<file path="src/rtl/clock_divider_bank.sv">
// Bank of runtime-programmable integer clock dividers clocked by clk_32f.
// Each lane has a shadow divisor. A new divisor is adopted only when the
// lane's counter wraps, so the lane never produces a runt pulse. A sync
// request zeroes every lane counter together and applies all shadows
// immediately, which brings the lanes back into phase.

module clock_divider_lane #(
  parameter int               CNT_W   = 8,
  parameter logic [CNT_W-1:0] DIV_RST = CNT_W'(2)
) (
  input  logic             clk_32f,
  input  logic             reset_L,
  input  logic             enable,
  input  logic             div_load,
  input  logic             sync_req,
  input  logic [CNT_W-1:0] div_new,
  output logic             clk_out,
  output logic             pending,
  output logic             wrapped,
  output logic             apply
);
  logic [CNT_W-1:0] cnt, div_act, div_shd, d_eff;
  logic             wrap;

  // Divisors 0 and 1 run as 2, so the counter always has at least two states.
  always_comb d_eff = (div_act < CNT_W'(2)) ? CNT_W'(2) : div_act;

  assign wrap  = enable && (cnt == d_eff - CNT_W'(1));
  // A sync that arrives on the same edge as the wrap takes over the apply.
  assign apply = wrap && pending && !sync_req;

  // Counter, divisor adoption, and registered output compare.
  // Invariant: when pending is 0, div_shd equals div_act. A sync can
  // therefore copy the shadow into the active divisor unconditionally.
  always_ff @(posedge clk_32f or negedge reset_L) begin
    if (!reset_L) begin
      cnt     <= '0;
      div_act <= DIV_RST;
      div_shd <= DIV_RST;
      pending <= 1'b0;
      wrapped <= 1'b0;
      clk_out <= 1'b0;
    end else begin
      if (div_load) div_shd <= div_new;
      if (sync_req) begin
        cnt     <= '0;
        div_act <= div_load ? div_new : div_shd;
        pending <= 1'b0;
        wrapped <= 1'b0;
        clk_out <= 1'b0;
      end else if (enable) begin
        cnt     <= wrap ? '0 : cnt + CNT_W'(1);
        clk_out <= (cnt < (d_eff >> 1));
        if (wrap) begin
          if (pending) begin
            div_act <= div_shd;
            wrapped <= 1'b0;
          end else begin
            wrapped <= 1'b1;
          end
        end
        // A load on the wrap edge re-arms the lane for the following wrap.
        pending <= div_load | (pending & ~wrap);
      end else begin
        clk_out <= 1'b0;
        pending <= pending | div_load;
      end
    end
  end
endmodule

module clock_divider_bank #(
  parameter int                       NUM_OUT     = 3,
  parameter int                       CNT_W       = 8,
  parameter logic [NUM_OUT*CNT_W-1:0] DIV_DEFAULT = {8'd8, 8'd16, 8'd32}
) (
  input  logic                     clk_32f,
  input  logic                     reset_L,
  input  logic                     enable,
  input  logic [NUM_OUT*CNT_W-1:0] div_in,
  input  logic                     div_load,
  input  logic                     sync_req,
  output logic [NUM_OUT-1:0]       clk_out,
  output logic                     busy,
  output logic                     locked
);
  logic [NUM_OUT-1:0] pending, wrapped, apply;

  for (genvar i = 0; i < NUM_OUT; i++) begin : g_lane
    clock_divider_lane #(
      .CNT_W  (CNT_W),
      .DIV_RST(DIV_DEFAULT[i*CNT_W +: CNT_W])
    ) u_lane (
      .clk_32f (clk_32f),
      .reset_L (reset_L),
      .enable  (enable),
      .div_load(div_load),
      .sync_req(sync_req),
      .div_new (div_in[i*CNT_W +: CNT_W]),
      .clk_out (clk_out[i]),
      .pending (pending[i]),
      .wrapped (wrapped[i]),
      .apply   (apply[i])
    );
  end

  assign busy = |pending;

  // Lock is asserted once every lane has completed a full period on its
  // current divisor. Any load, sync or apply drops it at once.
  always_ff @(posedge clk_32f or negedge reset_L) begin
    if (!reset_L)                             locked <= 1'b0;
    else if (sync_req || div_load || |apply)  locked <= 1'b0;
    else                                      locked <= (&wrapped) & ~busy;
  end
endmodule

</file>
<file path="config.mk">
export PLATFORM = ihp-sg13g2
export DESIGN_NAME = clock_divider_bank
export DESIGN_NICKNAME = d
export VERILOG_FILES = /design/src/rtl/clock_divider_bank.sv
export SDC_FILE = /design/constraint.sdc
export NUM_CORES = 1
export LEC_CHECK = 0
export BUFFER_PORTS_ARGS = -buffer_cell sg13g2_buf_1
export CORE_ASPECT_RATIO = 1.25
export CORE_MARGIN = 18
export CORE_UTILIZATION = 45
export DETAILED_ROUTE_END_ITERATION = 12
export PLACE_DENSITY = 0.62
export SYNTH_ARGS = -nofsm -noshare
export SYNTH_HDL_FRONTEND = slang
export SYNTH_SLANG_ARGS = --single-unit
</file>
<file path="constraint.sdc">
create_clock -name clk_32f -period 2.1 [get_ports clk_32f]
set_clock_uncertainty 0.05 [all_clocks]
set_input_delay 0.42 -clock clk_32f [delete_from_list [all_inputs] [get_ports clk_32f]]
set_output_delay 0.42 -clock clk_32f [all_outputs]
set_load 0.01 [all_outputs]
</file>
==> results of run 1 <==
## stage by stage
step           hold slack, ps  cells  setup slack [ps]  power [mW]  area [sq um]
3_5_place_dp            244.7    661             236.9       2.855          9752
5_1_grt                 220.2    692             153.7       4.697         10580
3_3_place_gp            241.2    661             273.7       2.840          9752
2_1_floorplan           214.2    645             615.8       2.770          9883
4_1_cts                 222.8    692             311.1       4.559         10580
6_report                235.1    692             278.7       4.529         10580
## placed cells by master (no fill, tap or decap), types with 21 or more instances in the layout
cell type,count
mux2_1,40
nor2_1,48
nand3_1,37
nor3_1,24
a22oi_1,21
a21oi_1,27
nand2_1,42
o21ai_1,44
nand2b_1,23
buf_1,83
nand4_1,21
inv_1,48
dfrbpq_1,82
## flip-flops by register name, indices dropped and copies added (netlist names)
signal / count
g_lane.u_lane.clk_out: 3
g_lane.u_lane.pending: 3
g_lane.u_lane.cnt: 24
locked: 1
g_lane.u_lane.div_shd: 24
g_lane.u_lane.div_act: 24
g_lane.u_lane.wrapped: 3
## layout make-up
class	count	area share, %
inverters	34	1.750
clock buffers	17	7.084
clock inverters	14	0.7204
multi-input cells	457	46.35
repair buffers	88	6.123
flip-flops and latches	82	37.98
## power breakdown
part	internal (mW)	switching (mW)	total (mW)
registers	2.24	0.0959	2.34
clock network	1.16	0.526	1.69
logic	0.221	0.281	0.502
## Yosys cell counts (all sizes together)
| cell | instances |
|---|---|
| nand4 | 21 |
| a221oi | 8 |
| or3 | 10 |
| a21o | 8 |
| and4 | 1 |
| nand2b | 25 |
| o21ai | 44 |
| nand2 | 42 |
| nand3 | 37 |
| nor2b | 14 |
| or4 | 5 |
| a22oi | 21 |
| nor2 | 48 |
| inv | 34 |
| dfrbpq | 82 |
| xnor2 | 16 |
| and3 | 5 |
| mux2 | 40 |
| a21oi | 27 |
| xor2 | 14 |
| buf | 72 |
| or2 | 8 |
| nor4 | 15 |
| nor3 | 28 |
| nand3b | 15 |
| and2 | 5 |
## logic make-up after synthesis
| logic type | synth area share, % |
|---|---|
| DFF | 40.65 |
| AOI/OAI and AO/OA | 11.03 |
| muxes | 7.344 |
| and+or+nand+nor | 26.82 |
| buffers and inverters | 9.749 |
| xor gates and xnor gates | 4.406 |
## metal layers
| metal | part of all wire (%) | vias to the layer above |
|---|---|---|
| Metal1 | - | 2383 |
| Metal2 | 55 | 2117 |
| Metal3 | 41 | 128 |
| Metal4 | 3.5 | 2 |
| Metal5 | 0.039 | - |
## worst paths after layout
kind | slack (ps) | from | endpoint | cells past startpoint
worst min register to register | 240 | g_lane[1].u_lane.wrapped | locked | 2
min in group asynchronous | 430 | reset_L | g_lane[0].u_lane.cnt[7] | 1
worst max-delay path | 280 | g_lane[2].u_lane.div_act[3] | g_lane[2].u_lane.div_act[5] | 9
worst max register to register | 280 | g_lane[2].u_lane.div_act[3] | g_lane[2].u_lane.div_act[5] | 9
max in group asynchronous | 1030 | reset_L | g_lane[2].u_lane.div_act[7] | 3
worst min-delay path | 240 | div_in[19] | g_lane[2].u_lane.div_shd[3] | 2
## critical path, delay by kind of cell, from the launching register on
family | cells | cell delay [ps]
AND/OR/NAND/NOR | 7 | 1100
buffers and inverters | 2 | 350
flip-flops | 1 | 200
==> results by group, run 1 <==
Flow run
  • Max Cap Viol: 0

Routing
  • Routed wl Metal4: 626 um
  • # DRC: 0
  • Wire length on Metal2: 9849 um
  • ANT nets after route: 0
  • 1st-pass router iterations: 4
  • Routed vias: 4630
  • Metal3 routed WL: 7319 um
  • Avg WL per Cell: 25.73 um
  • Final wirelength: 17800 um
  • Vias per inst: 6.691
  • Starting DRC count in detailed routing: 255

Setup path
  • CP Max Fanout: 8
  • Critical Path AT: 1950 ps
  • Req. time, crit path: 2230 ps
  • Crit-path cells: buf_1 -> nand2b_1 -> nor4_2 -> nor4_1 -> nor4_2 -> nor2_1 -> buf_1 -> nand4_1 -> nand3_1
  • Worst Setup Start Kind: flip-flop
  • Crit path largest cell delay: 250 ps
  • Slowest CP cell: nor4_2
  • Crit. End Element: flip-flop
  • Crit Path Category: reg2reg

Die
  • Die area: 0.03399 sq mm
  • FP Rows: 43
  • Die Wd: 168.6 um
  • Ports: 34
  • Core area: 0.02146 sq mm
  • Die Height: 201.7 um
  • Initial Util: 46.06%
  • Well Taps: 0

Place
  • Input/output buffers: 33
  • GPL Wtd Cong: 0.4843
  • HPWL after detailed placement: 13860 um

Timing
  • Final setup fails: 0
  • Rel. slew slack: 86.23%
  • Slew @ Worst Pin: 345.1 ps
  • Final hold vios: 0
  • Max-fanout violation count: 1
  • Tcrit/Tclk final: 86.73%
  • Setup TNS: 0 ps
  • Final slew viol count: 0
  • Max Freq: 549.0 MHz
  • RSZ-0062 raised after global routing: no
  • Fin crit period: 1821 ps

Logic synthesis
  • Synth warn: 1
  • Mapped cell area: 0.009883 sq mm
  • Syn Nets: 674
  • Area leader, netlist: dfrbpq_1
  • Mapped Cells: 645
  • Seq/Total Area, Yosys: 40.65%
  • Synth Register Bits: 82
  • Netlist cell types: 33
  • Syn avg cell area: 15.32 sq um
  • Yosys top cell area share: 40.65%
  • Top cells by area, synth: dfrbpq_1, mux2_1, o21ai_1

Global routing
  • Metal3 Use GR: 10.70%
  • Vias in the first global route: 4699
  • Initial antenna violation count: 0
  • Metal4 GRT Util: 0.03950%
  • Largest net degree at the start of global routing: 17
  • Global Route Usage Sum: 7.372%
  • First-pass GRT wire length: 29730 um
  • Global route overflow: 0
  • Most used routing layer in global routing: Metal2
  • Metal2 Track Usage GR: 19.75%

Finish
  • Util after Layout: 49.30%
  • Multi-input gate area: 0.004903 sq mm
  • Final net count: 709
  • Fillers: 1282
  • Layout area overhead: 7.032%
  • Share of layout cells above drive strength 1: 4.624%
  • FF/Latch Area: 0.004017 sq mm
  • Antenna cells: 0

Clock tree
  • Hold_buf cts: 0
  • Clock buffer count from CTS: 17
  • Post-CTS setup buffers: 0
  • Cts repair resizes: 0
  • Root buffer cell: buf_8
  • Clock sinks: 82
  • H-tree levels: 4
  • CTS Buffer Depth: 2
  • Clock-pin transition on the worst setup and hold timing paths: 30 ps
  • Clock Latency Late Sink: 300 ps
  • CTS tree: built

Power and ir drop
  • Worst IR Drop VDD: 5.754 mV
  • Power Dens Cells: 428.2 mW/mm^2
  • Leakage: 726.7 nW

Outcome
  • Status: finished with violations
  • Failing checks: max-fanout violations

Hold path
  • Worst Hold Class: in2reg
Power figures use the tool's default switching activity.
==> inputs of run 2 (changes only) <==
CORE_MARGIN = 20   (was 18)
==> run 2 against run 1 <==
Against the previous run: the flow still finishes with violations (max-fanout violations); final area rose by 0.15%; setup slack got worse by 20 ps; hold slack improved by 7.1 ps; first-iteration DRC count decreased by 20%; via count up 0.54%; final cell count rose by 0.43%; critical path type unchanged; routed wire length shrank 0.56%; sequential power about the same; total power down 0.13%; combinational power about the same.
==> results by group, run 2 (same netlist as run 1, synthesis figures left out) <==
Setup path
  • Crit-path cells: buf_1 -> nand2b_1 -> nor4_2 -> nor4_1 -> nor4_2 -> nor2_1 -> buf_1 -> nand4_1 -> nand3_1 (unchanged)
  • Crit path largest cell delay: 250 ps (about the same)
  • Crit. End Element: flip-flop (unchanged)
  • RR Endpoint: g_lane[2].u_lane.div_act[5] (unchanged)
  • Worst Reg-to-Reg Cells: 9 (unchanged)
  • Slowest CP cell: nor4_2 (unchanged)
  • Req. time, crit path: 2220 ps (was 2230 ps)
  • Worst Setup Start Kind: flip-flop (unchanged)
  • CP Max Fanout: 8 (unchanged)
  • Internal reg-to-reg setup slack: 260 ps (was 280 ps)
  • Critical Path AT: 1960 ps (was 1950 ps)
  • RR Startpoint: g_lane[2].u_lane.div_act[3] (unchanged)
  • Crit Path Category: reg2reg (unchanged)

Finish
  • Share of layout cells above drive strength 1: 4.173% (was 4.624%)
  • Fin area: 0.01059 sq mm (was 0.01058 sq mm)
  • Most frequent cells in the layout: buf_1, dfrbpq_1, inv_1, nor2_1, o21ai_1 (unchanged)
  • Antenna cells: 0 (unchanged)
  • Layout area overhead: 7.197% (was 7.032%)
  • Final net count: 712 (was 709)
  • Commonest non-fill, non-tap cell in the layout: buf_1 (unchanged)
  • Fillers: 1245 (was 1282)
  • Regs by FF count: g_lane.u_lane.cnt: 24 flops, g_lane.u_lane.div_act: 24 flops, g_lane.u_lane.div_shd: 24 flops (unchanged)
  • Util after Layout: 49.38% (was 49.30%)

Clock tree
  • CTS Buffer Depth: 2 (unchanged)
  • Root buffer cell: buf_8 (unchanged)
  • Clock-pin transition on the worst setup and hold timing paths: 30 ps (about the same)
  • Clock buffer count from CTS: 17 (unchanged)
  • Cts repair resizes: 0 (unchanged)
  • Clock sinks: 82 (unchanged)
  • H-tree levels: 4 (unchanged)
  • Hold_buf cts: 0 (unchanged)
  • Clock Latency Late Sink: 290 ps (was 300 ps)
  • CTS tree: built (unchanged)
  • Post-CTS setup buffers: 0 (unchanged)

Hold path
  • Hold path endpoint: g_lane[0].u_lane.div_shd[5] (was g_lane[2].u_lane.div_shd[3])
  • Hold path depth: 2 (unchanged)
  • Worst Hold Class: in2reg (unchanged)
  • Worst hold start: div_in[5] (was div_in[19])

Place
  • GPL Wtd Cong: 0.4868 (was 0.4843)
  • Input/output buffers: 33 (unchanged)
  • HPWL after detailed placement: 13740 um (was 13860 um)
  • Pre-CTS setup slack: 227.1 ps (was 236.9 ps)
  • Placed cell areas: 0.009769 sq mm (was 0.009752 sq mm)

Global routing
  • Vias in the first global route: 4663 (was 4699)
  • First-pass GRT wire length: 29100 um (was 29730 um)
  • Initial antenna violation count: 0 (unchanged)
  • Largest net degree at the start of global routing: 17 (unchanged)
  • Global Route Usage Sum: 7.048% (was 7.372%)
  • Global route overflow: 0 (unchanged)

Timing
  • Max Freq: 543.2 MHz (was 549.0 MHz)
  • Tcrit/Tclk final: 87.67% (was 86.73%)
  • Fin crit period: 1841 ps (was 1821 ps)
  • Rel. slew slack: 86.65% (was 86.23%)
  • Setup TNS: 0 ps (unchanged)
  • Slew @ Worst Pin: 334.7 ps (was 345.1 ps)
  • Final setup fails: 0 (unchanged)
  • RSZ-0062 raised after global routing: no (unchanged)
  • Final slew viol count: 0 (unchanged)
  • Setup ws final: 258.9 ps (was 278.7 ps)
  • Max-fanout violation count: 1 (unchanged)
  • Final hold vios: 0 (unchanged)

Flow run
  • Max Cap Viol: 0 (unchanged)

Power and ir drop
  • Worst IR Drop VDD: 5.898 mV (was 5.754 mV)
  • Clock power share: 37.1% (was 37.2%)
  • Leakage: 733.5 nW (was 726.7 nW)
  • PnR Total Power: 4.523 mW (was 4.529 mW)
  • Combinational share of power: 11.2% (was 11.1%)
  • Sw Share: 19.83% (was 19.94%)
  • Net Switching: 897.2 uW (was 903.1 uW)
  • Flop pwr share: 51.7% (about the same)
  • Power Dens Cells: 427.0 mW/mm^2 (was 428.2 mW/mm^2)
  • Cell Int Power: 3.625 mW (about the same)

Routing
  • ANT nets after route: 0 (unchanged)
  • Final wirelength: 17700 um (was 17800 um)
  • 1st-pass router iterations: 4 (unchanged)
  • # DRC: 0 (unchanged)
  • Routed vias: 4655 (was 4630)
  • Avg WL per Cell: 25.47 um (was 25.73 um)
  • Starting DRC count in detailed routing: 205 (was 255)
  • Vias per inst: 6.698 (was 6.691)

Outcome
  • Failing checks: max-fanout violations (unchanged)
  • Status: finished with violations (unchanged)

Die
  • FP Rows: 43 (unchanged)
  • Initial Util: 46.06% (unchanged)
  • Core area: 0.02146 sq mm (unchanged)
  • Die Wd: 172.6 um (was 168.6 um)
  • Ports: 34 (unchanged)
  • Die area: 0.03549 sq mm (was 0.03399 sq mm)
  • Well Taps: 0 (unchanged)
  • Die Height: 205.7 um (was 201.7 um)
run 2: changes by cell type in the layout (fill, tap and decap cells not counted):
cell | previous run | this run
buf_2 | 5 | 2
buf_1 | 83 | 89
run 2: cell type report:
class | count | area [sq um] | share of cell area, %
clock buffer | 17 | 749.3 | 7.073
sequential | 82 | 4017 | 37.92
timing repair buffer | 91 | 664.1 | 6.268
multi-input combinational | 457 | 4903 | 46.27
clock inverter | 14 | 76.20 | 0.7193
inverter | 34 | 185.1 | 1.747
run 2: how the worst max path moves through the flow:
stage                                      from  cells after the start                          end  slack [ps]
finish              g_lane[2].u_lane.div_act[3]                      9  g_lane[2].u_lane.div_act[5]         260
global route        g_lane[2].u_lane.div_act[3]                      9  g_lane[2].u_lane.div_act[6]         110
CTS                 g_lane[2].u_lane.div_act[3]                      9  g_lane[2].u_lane.div_act[6]         290
detailed placement                       enable                      9  g_lane[1].u_lane.div_act[5]         230
global placement                         enable                      8  g_lane[2].u_lane.div_act[5]         270
floorplan           g_lane[0].u_lane.div_act[1]                     10     g_lane[0].u_lane.wrapped         620
run 2: worst max-delay path, delay by kind of cell (launching register included):
family,cells,cell delay [ps]
and+or+nand+nor,7,1090
buffers and inverters,2,360
DFF,1,210
run 2: power groups by stage:
stage	Clock (mW)	Combinational, mW	Sequential, mW
global placement	0	0.489	2.35
finish	1.68	0.505	2.34
global route	1.76	0.562	2.35
floorplan	0	0.484	2.29
detailed placement	0	0.501	2.35
CTS	1.70	0.504	2.34
run 2: routing by layer:
metal   GRT usage (%)  up-vias  routed length [um]
Metal2          18.51     2164               10060
Metal1              -     2393                   -
Metal5              0        -                   0
Metal3          10.40       98                7244
Metal4         0.1139        0                 395
run 2: metrics by stage:
step / hold slack, ps / instances
2_1_floorplan: 214.2 / 645
3_3_place_gp: 243.4 / 664
3_5_place_dp: 251.4 / 664
4_1_cts: 218.8 / 695
5_1_grt: 230.2 / 695
6_report: 242.1 / 695
